$ cat src/rtl/uart_pkg.sv
// Shared UART definitions.
// Used by both ends of the serial link.
package uart_pkg;

  localparam int DATA_BITS = 8;

  // 16 MHz / 115200 baud
  localparam int CLKS_PER_BIT_DEF = 139;

  typedef enum logic [2:0] {
    IDLE,
    START,
    DATA,
    STOP,
    BREAK
  } rx_state_e;

endpackage

$ cat src/rtl/uart_rx_if.sv
// Receiver output bundle.
// Byte, strobes and busy flag.
interface uart_rx_if
  import uart_pkg::*;
();

  logic [DATA_BITS-1:0] data;
  logic                 valid;
  logic                 frame_err;
  logic                 busy;

  modport master (
    output data,
    output valid,
    output frame_err,
    output busy
  );

  modport slave (
    input data,
    input valid,
    input frame_err,
    input busy
  );

endinterface

$ cat src/rtl/sync_2ff.sv
// Two-flop synchronizer for async inputs.
// Reset value is a parameter.
module sync_2ff #(
  parameter logic RST_VAL = 1'b0
) (
  input  logic clk,
  input  logic rst_n,
  input  logic d,
  output logic q
);

  logic s1;

  // metastability filter: d -> s1 -> q
  always_ff @(posedge clk or negedge rst_n) begin
    if (!rst_n) begin
      s1 <= RST_VAL;
      q  <= RST_VAL;
    end else begin
      s1 <= d;
      q  <= s1;
    end
  end

endmodule

$ cat src/rtl/uart_rx.sv
// 8N1 serial receiver.
// Mid-bit sampling, break detect.
module uart_rx
  import uart_pkg::*;
#(
  parameter int CLKS_PER_BIT = CLKS_PER_BIT_DEF
) (
  input  logic       clk,
  input  logic       rst_n,
  input  logic       rx,
  uart_rx_if.master  bus
);

  localparam int HALF = CLKS_PER_BIT / 2;
  localparam int CW   = $clog2(CLKS_PER_BIT);

  localparam logic [CW-1:0] HALF_M1 =
    CW'(HALF - 1);
  localparam logic [CW-1:0] BIT_M1 =
    CW'(CLKS_PER_BIT - 1);
  localparam logic [2:0] IDX_LAST =
    3'(DATA_BITS - 1);

  logic                 rx_s;

  rx_state_e            state;
  rx_state_e            state_n;
  logic [CW-1:0]        cnt;
  logic [CW-1:0]        cnt_n;
  logic [2:0]           idx;
  logic [2:0]           idx_n;
  logic [DATA_BITS-1:0] sh;
  logic [DATA_BITS-1:0] sh_n;
  logic [DATA_BITS-1:0] data_q;
  logic [DATA_BITS-1:0] data_n;
  logic                 valid_q;
  logic                 valid_n;
  logic                 ferr_q;
  logic                 ferr_n;

  sync_2ff #(
    .RST_VAL (1'b1)
  ) u_sync (
    .clk   (clk),
    .rst_n (rst_n),
    .d     (rx),
    .q     (rx_s)
  );

  // state, counters, shifter and outputs
  always_ff @(posedge clk or negedge rst_n) begin
    if (!rst_n) begin
      state   <= IDLE;
      cnt     <= '0;
      idx     <= '0;
      sh      <= '0;
      data_q  <= '0;
      valid_q <= 1'b0;
      ferr_q  <= 1'b0;
    end else begin
      state   <= state_n;
      cnt     <= cnt_n;
      idx     <= idx_n;
      sh      <= sh_n;
      data_q  <= data_n;
      valid_q <= valid_n;
      ferr_q  <= ferr_n;
    end
  end

  // next state; strobes default low
  always_comb begin
    state_n = state;
    cnt_n   = cnt + 1'b1;
    idx_n   = idx;
    sh_n    = sh;
    data_n  = data_q;
    valid_n = 1'b0;
    ferr_n  = 1'b0;

    unique case (state)
      IDLE: begin
        cnt_n = '0;
        if (!rx_s) begin
          state_n = START;
        end
      end

      START: begin
        if (cnt == HALF_M1) begin
          cnt_n = '0;
          idx_n = '0;
          // line back high: glitch, not a start
          if (rx_s) begin
            state_n = IDLE;
          end else begin
            state_n = DATA;
          end
        end
      end

      DATA: begin
        if (cnt == BIT_M1) begin
          cnt_n = '0;
          // LSB arrives first, ends in bit 0
          sh_n  = {rx_s, sh[DATA_BITS-1:1]};
          if (idx == IDX_LAST) begin
            state_n = STOP;
          end else begin
            idx_n = idx + 3'd1;
          end
        end
      end

      STOP: begin
        if (cnt == BIT_M1) begin
          cnt_n = '0;
          if (rx_s) begin
            data_n  = sh;
            valid_n = 1'b1;
            state_n = IDLE;
          end else begin
            ferr_n  = 1'b1;
            state_n = BREAK;
          end
        end
      end

      BREAK: begin
        // hold off until the line idles
        cnt_n = '0;
        if (rx_s) begin
          state_n = IDLE;
        end
      end

      default: begin
        cnt_n   = '0;
        state_n = IDLE;
      end
    endcase
  end

  assign bus.data      = data_q;
  assign bus.valid     = valid_q;
  assign bus.frame_err = ferr_q;
  assign bus.busy      = (state != IDLE);

endmodule

$ cat src/flat_wrapper.sv
// flat-port wrapper written by rule: the top's interface ports become plain ports
module uart_rx_flat import uart_pkg::*;
#(
  parameter int CLKS_PER_BIT = CLKS_PER_BIT_DEF
)
  (clk, rst_n, rx, bus_data, bus_valid, bus_frame_err, bus_busy);
  uart_rx_if bus_i ();
  input  logic clk;
  input  logic rst_n;
  input  logic rx;
  output wire logic [$bits(bus_i.data)-1:0] bus_data;
  output wire logic [$bits(bus_i.valid)-1:0] bus_valid;
  output wire logic [$bits(bus_i.frame_err)-1:0] bus_frame_err;
  output wire logic [$bits(bus_i.busy)-1:0] bus_busy;
  assign bus_data = bus_i.data;
  assign bus_valid = bus_i.valid;
  assign bus_frame_err = bus_i.frame_err;
  assign bus_busy = bus_i.busy;
  uart_rx #(.CLKS_PER_BIT(CLKS_PER_BIT)) u_core (.clk(clk), .rst_n(rst_n), .rx(rx), .bus(bus_i));
endmodule
$ cat config.mk
export PLATFORM = ihp-sg13g2
export DESIGN_NAME = uart_rx_flat
export DESIGN_NICKNAME = d
export VERILOG_FILES = /design/src/rtl/uart_pkg.sv /design/src/rtl/uart_rx_if.sv /design/src/rtl/sync_2ff.sv /design/src/rtl/uart_rx.sv /design/src/flat_wrapper.sv
export SDC_FILE = /design/constraint.sdc
export NUM_CORES = 1
export LEC_CHECK = 0
export BUFFER_PORTS_ARGS = -buffer_cell sg13g2_buf_2
export CAP_MARGIN = 20
export CORE_ASPECT_RATIO = 1.1
export CORE_MARGIN = 24
export CORE_UTILIZATION = 30
export CTS_BUF_LIST = sg13g2_buf_2
export DETAILED_ROUTE_END_ITERATION = 16
export GPL_TIMING_DRIVEN = 1
export SLEW_MARGIN = 20
export SYNTH_ARGS = -nofsm -noshare
export SYNTH_HDL_FRONTEND = slang
export SYNTH_SLANG_ARGS = --single-unit
$ cat constraint.sdc
create_clock -name clk -period 1.38 [get_ports clk]
set_input_delay 0.276 -clock clk [delete_from_list [all_inputs] [get_ports clk]]
set_output_delay 0.276 -clock clk [all_outputs]
set_load 0.02 [all_outputs]
; ---- Word-level counts from Yosys, hierarchy flattened
; Cells that the tools add are included.
[op_classes]
addsub = 2
n_eq_ne = 14
muxes = 22
n_reduce_logical = 8
[ops]
columns = cell, count
row1 = $mux W3, 10
row2 = $mux W8, 2
row3 = $pmux W8 S2, 1
row4 = $pmux W3 S5, 1
row5 = $add A8 B1 Y8 const B, 1
row6 = $eq A8 B7 Y1 const B, 1
row7 = $eq A8 B8 Y1 const B, 1
row8 = $ne A2 B1 Y1 const B, 4
row9 = $eq A3 B2 Y1 const B, 2
row10 = $eq A3 B3 Y1 const B, 2
row11 = $mux W1, 6
row12 = $ne A2 B2 Y1 const B, 3
row13 = $pmux W3 S2, 1
row14 = $reduce_and A6 Y1, 1
row15 = $reduce_and A4 Y1, 1
row16 = $add A3 B1 Y3 const B, 1
row17 = $eq A3 B1 Y1 const B, 1
row18 = $logic_not A3 Y1, 1
row19 = $reduce_and A3 Y1, 1
row20 = $reduce_bool A3 Y1, 1
row21 = $mux W2, 1
row22 = $reduce_and A2 Y1, 1
row23 = $reduce_bool A2 Y1, 1
row24 = $reduce_or A2 Y1, 1
[word_totals]
regBits = 34
out_inout_bits = 11
elab_cells = 55

; ---- Logic depth before layout (Yosys ltp)
; Gate-level depths: netlist of run 1.
[logic_depth]
ltp_word = 4
ltp_mapped = 6

; ---- Cells and area by module
; From an unflattened synthesis of run 1, not the netlist that was laid out.
[hier_totals]
cells_unflattened = 137
area_unflattened_um2 = 2830.4
[modules_own_cells]
columns = module, n_inst, cells_each, area_per_inst_um2
row1 = uart_rx, 1, 133, 2717.9
row2 = sync_2ff, 1, 4, 112.5

; ---- Least setup slack after synthesis of run 1
; Ideal clock, no wire load.
[synth_path]
kind = register to register
start = register u_core.cnt[4]
end = register u_core.sh[1]
setup_time_ns = 0.118
arrival_time_ns = 0.972
setup_slack_ns = 0.290
path_stages_with_launch = 5
period_less_slack_ns = 1.090
path_cell_list = dfrbpq_1 > or2_1 > nor4_2 > nand2_2 > mux2_1
[synth_between]
elab_chain_cells = 2
[synth_rtl]
columns = element, line
row1 = from (decl), uart_rx.sv:28  ; logic [CW-1:0] cnt;
row2 = from (signal assigned), uart_rx.sv:62  ; cnt <= cnt_n;
row3 = $eq A8 B8 Y1, uart_rx.sv:103  ; if (cnt == BIT_M1) begin
row4 = $reduce_and A2 Y1 (no source line), --
row5 = to (signal assigned), uart_rx.sv:64  ; sh <= sh_n;
row6 = to (decl), uart_rx.sv:32  ; logic [DATA_BITS-1:0] sh;
; No other way between the ends.
; A chain may end at the register's enable or synchronous reset.

; ---- Final worst setup path of run 1
[layout_path]
start = register u_core.cnt[4]
end = register u_core.sh[0]
; Same word-level chain as after synthesis.

==> key figures, run 1 <==
Critical path
  • Worst reg-to-reg setup slack: 180 ps
  • Crit path cell chain: or2_1, nor4_2, nand2_2, buf_1, mux2_1
  • CP startpoint kind: flip-flop
  • Max stage delay on crit path: 290 ps
  • CP max FO: 8
  • Worst setup path end: u_core.sh[0]
  • Worst R2R Start: u_core.cnt[4]
  • Reg2reg path depth: 5
  • Critical Path Start: u_core.cnt[4]
  • Kind of critical path: reg2reg
  • Slowest-stage cell, CP: nor4_2
  • Worst EP required: 1510 ps
  • Reg2reg end: u_core.sh[0]
  • Arr. time, crit path: between 1000 and 1500 ps
  • CP endpoint kind: flip-flop

Power and ir drop
  • Total power: a little over 0.002 W
  • VDD IR max: 5.471 mV
  • Power density cells: 656.4 mW/mm²
  • Leak: 377.9 nW

Clock tree
  • Clock root buffer: buf_2
  • CTS tree: built
  • CTS hold repair buffers: 0
  • Longest Clk Path Bufs: 2
  • Total clock sinks: 34
  • Clock latency on the worst-skew pair: 250 ps
  • Post-CTS sizing: 0
  • Setup bufs post-CTS: 0
  • H-tree levels: 3
  • Cts bufs inserted: 9
  • Worst-path clk slew: 70 ps

Outcome
  • Status: complete, no violations

Floorplan
  • Starting Density: 30.83%
  • Die Span Y: 148.9 µm
  • Die area: roughly 0.021 mm²
  • Rows: 26
  • DIE WIDTH: 139.8 µm
  • Tapcell Cnt: 0
  • Core area: 0.009010 mm²
  • IO Pins: 14

Placement
  • Port Buffers: 13
  • Detailed placement HPWL: around 3000 µm
  • RePlAce Congestion: 0.4806

Route
  • Routed Antenna Nets: 0
  • First-pass detailed-route iteration total: 3
  • # DRC: 0
  • Drt initial violations: 30
  • Via density: 5.618
  • Metal2 wire length: 2144 µm
  • WL Metal4: between 20 and 30 µm
  • DR WL Metal3: 1843 µm
  • Via count: 1000
  • DR WL/cell: 22.54 µm
  • Routed WL: 4013 µm

STA
  • Final hold viol count: 0
  • Max-fanout violation count: 0
  • RSZ-0062 raised after global routing: no
  • Setup TNS: 0 ps
  • Final setup viols: 0
  • F_max: 835.7 MHz
  • Skew final: 14.36 ps
  • Worst Max-Slew Pin Slew: 296.9 ps
  • Final min period: 1197 ps
  • Slew HR: 88.16%
  • Slew Viols, Final: 0
  • Final worst path period share: 86.71%

Finish
  • Most frequent standard cell in the layout excluding fill and tap cells: dfrbpq_1
  • Synth-to-Final Area Change: 11.30%
  • Number of nets in the layout: 177
  • Most frequent cells in the layout: dfrbpq_1 (34), buf_2 (25), mux2_1 (16)
  • Share of post-route cells with drive strength above 1: about 17%
  • Ant diodes: 0

Global route
  • Number of global-route vias before repair: 1095
  • All-Layer GR Usage: 2.938%
  • GRT Residual Overflow: 0
  • Initial antenna violation count: 0
  • Pin count of the biggest net entering global routing: 9
  • First-pass GRT wire length: 6436 µm

Min path
  • Hold/Removal Path Class: in2reg

Synth
  • Mean post-synth cell area: approximately 20 µm²
  • Top area cells in the synthesized netlist: dfrbpq_1 (60%), mux2_1 (10%), nand2_1 (3.1%)
  • Syn. warnings: 1
  • Cells after synthesis: about 140
  • Netlist cell types: 27
  • Yosys top cell area share: between 50% and 60%
  • #FFs+latches synth: 34
  • Sequential cell area fraction in the yosys report: about three fifths
  • Synth area leader: dfrbpq_1
  • Mapped Area: 0.002778 mm²
  • Syn_nets: around 140

Flow run
  • Max Cap Viol: 0
## layer usage
layer   part of all wire, %  global-route usage [%]
Metal2                   53                   6.573
Metal3                   46                   5.306
Metal4                 0.65                       0
Metal5                    0                       0
## synthesized netlist by cell type (all sizes together)
library cell / n
nand2b: 8
inv: 7
or4: 1
or2: 2
xnor2: 3
nand3: 7
nor4: 3
a22oi: 3
nand2: 14
o21ai: 4
and2: 3
nand4: 1
dfrbpq: 34
nor3: 6
and3: 1
nor2: 10
buf: 3
mux2: 16
a21oi: 6
nor2b: 3
or3: 1
xor2: 3
## flip-flops by register name, summed over array words and instances, names as in the netlist, 3 cells and up
name,cells
u_core.bus.data,8
u_core.cnt,8
u_core.idx,3
u_core.sh,8
u_core.state,3
## cell families after synthesis
group | count (synthesis) | synth area share [%]
muxes | 16 | 10.45
buffers and inverters | 10 | 2.286
xor gates and xnor gates | 6 | 3.135
AOI/OAI and AO/OA | 13 | 4.438
and+or+nand+nor | 60 | 19.73
DFF | 34 | 59.96
## worst max-delay path, delay by kind of cell, from the launching register on
kind	cells	cell delay, ps
muxes	1	160
buffers and inverters	1	170
and+or+nand+nor	3	520
DFF	1	220
## cell type report
cell class / instances / area, µm²
Timing Repair Buffer: 27 / 225.0
Clock buffer: 9 / 81.65
Clock inverter: 6 / 32.66
Inverter: 7 / 38.10
Fill cell: 596 / 5919
Sequential cell: 34 / 1666
Multi-Input combinational cell: 95 / 1049
## where the power goes
group / total, W / internal, W / switching (W)
Clock: 0.000368 / 0.000141 / 0.000226
Combinational: 0.000211 / 0.0000972 / 0.000114
Sequential: 0.00145 / 0.00142 / 0.0000344
Total: 0.00203 / 0.00165 / 0.000375
## per-stage QoR
stage	std cells	instance area (µm²)	worst slack (ps)	utilization [%]	hold slack (ps)
after detailed placement	163	2977	207.0	33.04	184.8
final	178	3092	183.4	34.31	135.7
after global placement	163	2977	228.5	33.04	184.5
after CTS	178	3092	159.2	34.31	121.9
after floorplan	139	2778	289.8	-	183.6
after global routing	178	3092	56.41	34.31	100.5
## how the worst min path moves through the flow
| stage | from | endpoint | slack [ps] | cells after the start |
|---|---|---|---|---|
| final | rx | u_core.u_sync.s1 | 140 | 2 |
| after global placement | u_core.u_sync.s1 | u_core.u_sync.q | 180 | 0 |
| after detailed placement | u_core.u_sync.s1 | u_core.u_sync.q | 180 | 0 |
| after floorplan | u_core.u_sync.s1 | u_core.u_sync.q | 180 | 0 |
| after CTS | rx | u_core.u_sync.s1 | 120 | 2 |
| after global routing | rx | u_core.u_sync.s1 | 100 | 2 |
Note: power is estimated with default switching activity, not from simulation.
==> run 2: changes to the inputs <==
--- a/config.mk
+++ b/config.mk
@@ -5,6 +5,7 @@
 export SDC_FILE = /design/constraint.sdc
 export NUM_CORES = 1
 export LEC_CHECK = 0
+export ABC_AREA = 1
 export BUFFER_PORTS_ARGS = -buffer_cell sg13g2_buf_2
 export CAP_MARGIN = 20
 export CORE_ASPECT_RATIO = 1.1
==> key figures, run 2 <==
Placement
  • Detailed placement HPWL: between 3000 and 4000 µm
  • Dpl cells: 203
  • Post-Place Setup Slack: 379.0 ps
  • Dpl cell area: 0.003050 mm²
  • RePlAce Congestion: 0.4705
  • Port Buffers: 13

Clock tree
  • Longest Clk Path Bufs: 2
  • Clock latency on the worst-skew pair: 240 ps
  • CTS tree: built
  • Total clock sinks: 34
  • Post-CTS sizing: 0
  • H-tree levels: 3
  • Worst-path clk slew: around 50 ps
  • Cts bufs inserted: 9
  • CTS hold repair buffers: 0
  • Clock root buffer: buf_2
  • Setup bufs post-CTS: 0

Finish
  • Ant diodes: 0
  • Fillcell total: slightly above 600
  • Most frequent standard cell in the layout excluding fill and tap cells: nand2_1
  • Share of post-route cells with drive strength above 1: 19.72%
  • Number of nets in the layout: around 220
  • Non-Filler Instances: 218
  • Most frequent cells in the layout: nand2_1 (41), dfrbpq_1 (34), inv_1 (24)
  • Synth-to-Final Area Change: 9.824%
  • Final instance area: 0.003164 mm²

STA
  • Slew HR: 90.63%
  • Final worst path period share: 74.90%
  • Worst Max-Slew Pin Slew: 235.0 ps
  • F_max: 967.4 MHz
  • Max-fanout violation count: 0
  • RSZ-0062 raised after global routing: no
  • Setup TNS: 0 ps
  • Final hold slack: 140.2 ps
  • Final min period: 1034 ps
  • Final hold viol count: 0
  • Setup ws final: 346.3 ps
  • Slew Viols, Final: 0
  • Skew final: 8.883 ps
  • Final setup viols: 0

Global route
  • First-pass GRT wire length: 6904 µm
  • GRT Residual Overflow: 0
  • Pin count of the biggest net entering global routing: 9
  • Initial antenna violation count: 0
  • All-Layer GR Usage: about 3%
  • Number of global-route vias before repair: 1234

Route
  • DR WL/cell: roughly 19 µm
  • Routed WL: 4164 µm
  • # DRC: 0
  • DR WL Metal3: roughly 1800 µm
  • Routed Antenna Nets: 0
  • Drt initial violations: 48
  • Via count: 1188
  • Via density: 5.450
  • Metal2 wire length: roughly 2300 µm
  • First-pass detailed-route iteration total: 4
  • WL Metal4: 52 µm

Synth
  • Post-synth top cells: nand2_1 (41), dfrbpq_1 (34), nor2_1 (22)
  • Sequential cell area fraction in the yosys report: 57.81%
  • Synth Flop Type: dfrbpq_1
  • Yosys top cell area share: 57.81%
  • #FFs+latches synth: 34
  • Mapped Area: 0.002881 mm²
  • Most frequent cell after synthesis: nand2_1
  • Top area cells in the synthesized netlist: dfrbpq_1 (58%), nand2_1 (10%), nor2_1 (5.5%)
  • Netlist cell types: 21
  • Cells after synthesis: 181
  • Syn. warnings: 1
  • Synth area leader: dfrbpq_1
  • Syn_nets: 184
  • Mean post-synth cell area: 15.92 µm²

Power and ir drop
  • Comb power frac: approximately 18%
  • Seq pwr share: around 66%
  • Power density cells: 724.8 mW/mm²
  • VDD IR max: around 3.6 mV
  • Clk pwr share: 16.1%
  • Switching Share: 24.81%
  • P_sw: 0.0005691 W
  • Pint: roughly 0.0017 W
  • Leak: 381.1 nW

Floorplan
  • Tapcell Cnt: 0
  • Die area: 0.02133 mm²
  • Die Span Y: 150.8 µm
  • DIE WIDTH: between 100 and 150 µm
  • Rows: 26
  • Core area: 0.009152 mm²
  • IO Pins: 14
  • Starting Density: 31.48%

Outcome
  • Status: complete, no violations

Critical path
  • CP startpoint kind: flip-flop
  • CP max FO: 5
  • Worst EP required: 1100 ps
  • Arr. time, crit path: 760 ps
  • Kind of critical path: reg2out
  • CP endpoint kind: primary output

Flow run
  • Max Cap Viol: 0

Min path
  • Hold/Removal Path Class: in2reg
-- run 2: through the flow --
step / power, W / utilization [%]
6_report: 0.002294 / 34.58
5_1_grt: 0.002428 / 34.58
4_1_cts: 0.002320 / 34.58
3_5_place_dp: 0.001955 / 33.33
3_3_place_gp: 0.001956 / 33.33
2_1_floorplan: 0.001833 / -
-- run 2: metal layers --
| metal | vias to the layer above | part of all wire, % | GRT usage, % |
|---|---|---|---|
| Metal1 | 667 | - | - |
| Metal3 | 10 | 43 | 4.405 |
| Metal2 | 511 | 55 | 7.865 |
| Metal5 | - | 0 | 0 |
| Metal4 | 0 | 1.2 | 0 |
-- run 2: final timing paths --
| kind | startpoint | to | slack, ps | cells after the start |
|---|---|---|---|---|
| worst max register to register | u_core.cnt[7] | u_core.bus.data[0] | 370 | 7 |
| min in group asynchronous | rst_n | u_core.bus.data[3] | 260 | 1 |
| worst min-delay path | rx | u_core.u_sync.s1 | 140 | 2 |
| worst max-delay path | u_core.state[2] | bus_busy | 350 | 3 |
| worst min register to register | u_core.u_sync.s1 | u_core.u_sync.q | 200 | 0 |
| max in group asynchronous | rst_n | u_core.sh[5] | 820 | 2 |
-- run 2: cell families (layout without fill, tap and decap cells) --
logic type             count (synthesis)  count (layout)  synth area share, %
multiplexers                           1               1               0.6297
AND/OR/NAND/NOR                      100             100                28.78
AO/OA/AOI/OAI                         19              19                5.982
buffers and inverters                 25              62                5.793
flip-flops                            34              34                57.81
XOR/XNOR                               2               2                1.008
-- run 2: final cells by class --
cell class | instances | area [µm²] | share of cell area, %
Clock buffer | 9 | 81.65 | 2.580
Clock inverter | 6 | 32.66 | 1.032
Inverter | 23 | 137.9 | 4.358
Multi-Input combinational cell | 122 | 1049 | 33.14
Sequential cell | 34 | 1666 | 52.64
Timing Repair Buffer | 24 | 197.8 | 6.250
-- run 2: power by group through the flow --
stage | sequential (W) | combinational, W | clock [W]
2_1_floorplan | 0.00151 | 0.000321 | 0
3_3_place_gp | 0.00153 | 0.000429 | 0
3_5_place_dp | 0.00153 | 0.000428 | 0
4_1_cts | 0.00150 | 0.000434 | 0.000384
5_1_grt | 0.00151 | 0.000486 | 0.000432
6_report | 0.00150 | 0.000423 | 0.000368
-- run 2: critical path: stages, from the launching register on --
cell	delay, ps
dfrbpq_1	230
nor2_1	100
nand2_1	80
buf_2	110
==> run 3: changes to the inputs <==
==> constraint.sdc (replaced) <==
create_clock -name clk -period 1.06 [get_ports clk]
set_input_delay 0.212 -clock clk [delete_from_list [all_inputs] [get_ports clk]]
set_output_delay 0.212 -clock clk [all_outputs]
set_load 0.02 [all_outputs]
==> key figures, run 3 (synthesis results as in run 2) <==
Route
  • # DRC: 0
  • Drt initial violations: 36
  • Via density: around 5.5
  • Routed Antenna Nets: 0
  • Routed WL: 4360 µm
  • DR WL/cell: 20.00 µm
  • First-pass detailed-route iteration total: 4
  • Via count: 1196

Power and ir drop
  • Leak: 382.1 nW
  • Power density cells: 951.9 mW/mm²
  • VDD IR max: around 5.0 mV

Placement
  • Port Buffers: 13
  • RePlAce Congestion: 0.4710
  • Detailed placement HPWL: 3184 µm
  • Post-Place Setup Slack: 27.14 ps

Floorplan
  • IO Pins: 14
  • Core area: between 0.009 and 0.01 mm²
  • Tapcell Cnt: 0
  • Starting Density: 31.48%
  • Rows: 26
  • Die Span Y: 150.8 µm
  • Die area: 0.02133 mm²
  • DIE WIDTH: 141.4 µm

Global route
  • Pin count of the biggest net entering global routing: 9
  • Number of global-route vias before repair: 1261
  • GRT Residual Overflow: 0
  • First-pass GRT wire length: 7077 µm
  • Initial antenna violation count: 0
  • All-Layer GR Usage: 3.103%

Outcome
  • Status: complete, no violations

Finish
  • Most frequent standard cell in the layout excluding fill and tap cells: nand2_1
  • Ant diodes: 0
  • Most frequent cells in the layout: nand2_1 (40), dfrbpq_1 (28), buf_2 (27)
  • Number of nets in the layout: 217
  • Synth-to-Final Area Change: 10.83%
  • Share of post-route cells with drive strength above 1: 26.15%
  • Fin util: 34.89%

Critical path
  • Arr. time, crit path: 1100 ps
  • Slowest-stage cell, CP: dfrbpq_1
  • Worst reg-to-reg setup slack: 90 ps
  • CP max FO: 5
  • Worst setup path end: u_core.state[1]
  • Critical Path Start: u_core.cnt[7]
  • CP most frequent cell: nand2_1
  • Crit path buffers/inverters: 1
  • Reg2reg path depth: 9
  • Reg2reg end: u_core.state[1]
  • Kind of critical path: reg2reg
  • Worst R2R Start: u_core.cnt[7]
  • CP endpoint kind: flip-flop
  • WP depth: 9
  • Worst EP required: 1190 ps
  • CP delay by family, top: simple AND/OR/NAND/NOR gates
  • CP startpoint kind: flip-flop
  • Crit path cell chain: inv_2, nor2_1, nand2_1, nor2_2, nor2_1, nor2_2, nand2_2, nand2_1, nand2_1
  • Max stage delay on crit path: 230 ps

STA
  • Max-fanout violation count: 0
  • F_max: between 1000 and 1500 MHz
  • Final setup viols: 0
  • Setup ws final: 88.81 ps
  • Slew Viols, Final: 0
  • Worst Max-Slew Pin Slew: 249.5 ps
  • Final worst path period share: 91.62%
  • RSZ-0062 raised after global routing: no
  • Skew final: about 7.3 ps
  • Setup TNS: 0 ps
  • Slew HR: 90.05%
  • Final min period: just under 1000 ps
  • Final hold viol count: 0

Flow run
  • Max Cap Viol: 0

Clock tree
  • CTS tree: built
  • CTS hold repair buffers: 0
  • Clock root buffer: buf_2
  • Cts bufs inserted: 9
  • Total clock sinks: 34
  • H-tree levels: 3
  • Longest Clk Path Bufs: 2
  • Worst-path clk slew: roughly 60 ps
  • Clock latency on the worst-skew pair: ~250 ps

Min path
  • Hold/Removal Path Class: in2reg
  • Hold path start: rx
## run 3: cell count changes in the layout (fill, tap and decap cells not counted)
cell	before	now
buf_1	11	6
buf_2	22	27
nor2_1	22	21
inv_2	4	5
nand2_2	5	6
dfrbpq_2	0	6
nand2_1	41	40
nor2_2	10	11
dfrbpq_1	34	28
inv_1	24	23
## run 3: worst min path at each step
stage | endpoint | slack, ps | cells past startpoint
after floorplan | u_core.u_sync.q | 180 | 0
final | u_core.u_sync.s1 | 70 | 2
after global placement | u_core.u_sync.q | 180 | 0
after CTS | u_core.u_sync.s1 | 50 | 2
after global routing | u_core.u_sync.s1 | 20 | 2
after detailed placement | u_core.u_sync.q | 180 | 0
## run 3: layer usage
metal,track usage [%],wire [µm],vias to the layer above
Metal1,-,-,662
Metal2,8.066,2434,522
Metal3,4.756,1865,12
Metal4,0,60,0
Metal5,0,0,-
## run 3: area by class of cell
type | count | area [µm²]
fillers | 605 | 5958
clock inverters | 6 | 32.66
flip-flops and latches | 34 | 1677
multi-input cells | 122 | 1056
inverters | 23 | 139.7
clock buffers | 9 | 81.65
repair buffers | 24 | 206.8
## run 3: where the power goes
| group | total [W] | switching, W | internal [W] |
|---|---|---|---|
| registers | 0.00197 | 0.0000873 | 0.00188 |
| logic | 0.000589 | 0.000383 | 0.000207 |
| clock network | 0.000480 | 0.000297 | 0.000184 |
## run 3: repair_timing
action,in CTS,in global routing
setup buffers,0,3
setup endpoints to repair,0,14
resized for setup,0,12
## run 3: metrics by stage
| stage | cells | area (µm²) | hold slack (ps) | power (W) |
|---|---|---|---|---|
| finish | 218 | 3193 | 69.54 | 0.003040 |
| global route | 218 | 3193 | 20.64 | 0.003207 |
| CTS | 215 | 3144 | 48.45 | 0.003030 |
| detailed placement | 200 | 3030 | 184.2 | 0.002551 |
| global placement | 200 | 3030 | 184.5 | 0.002542 |
| floorplan | 181 | 2881 | 183.6 | 0.002387 |
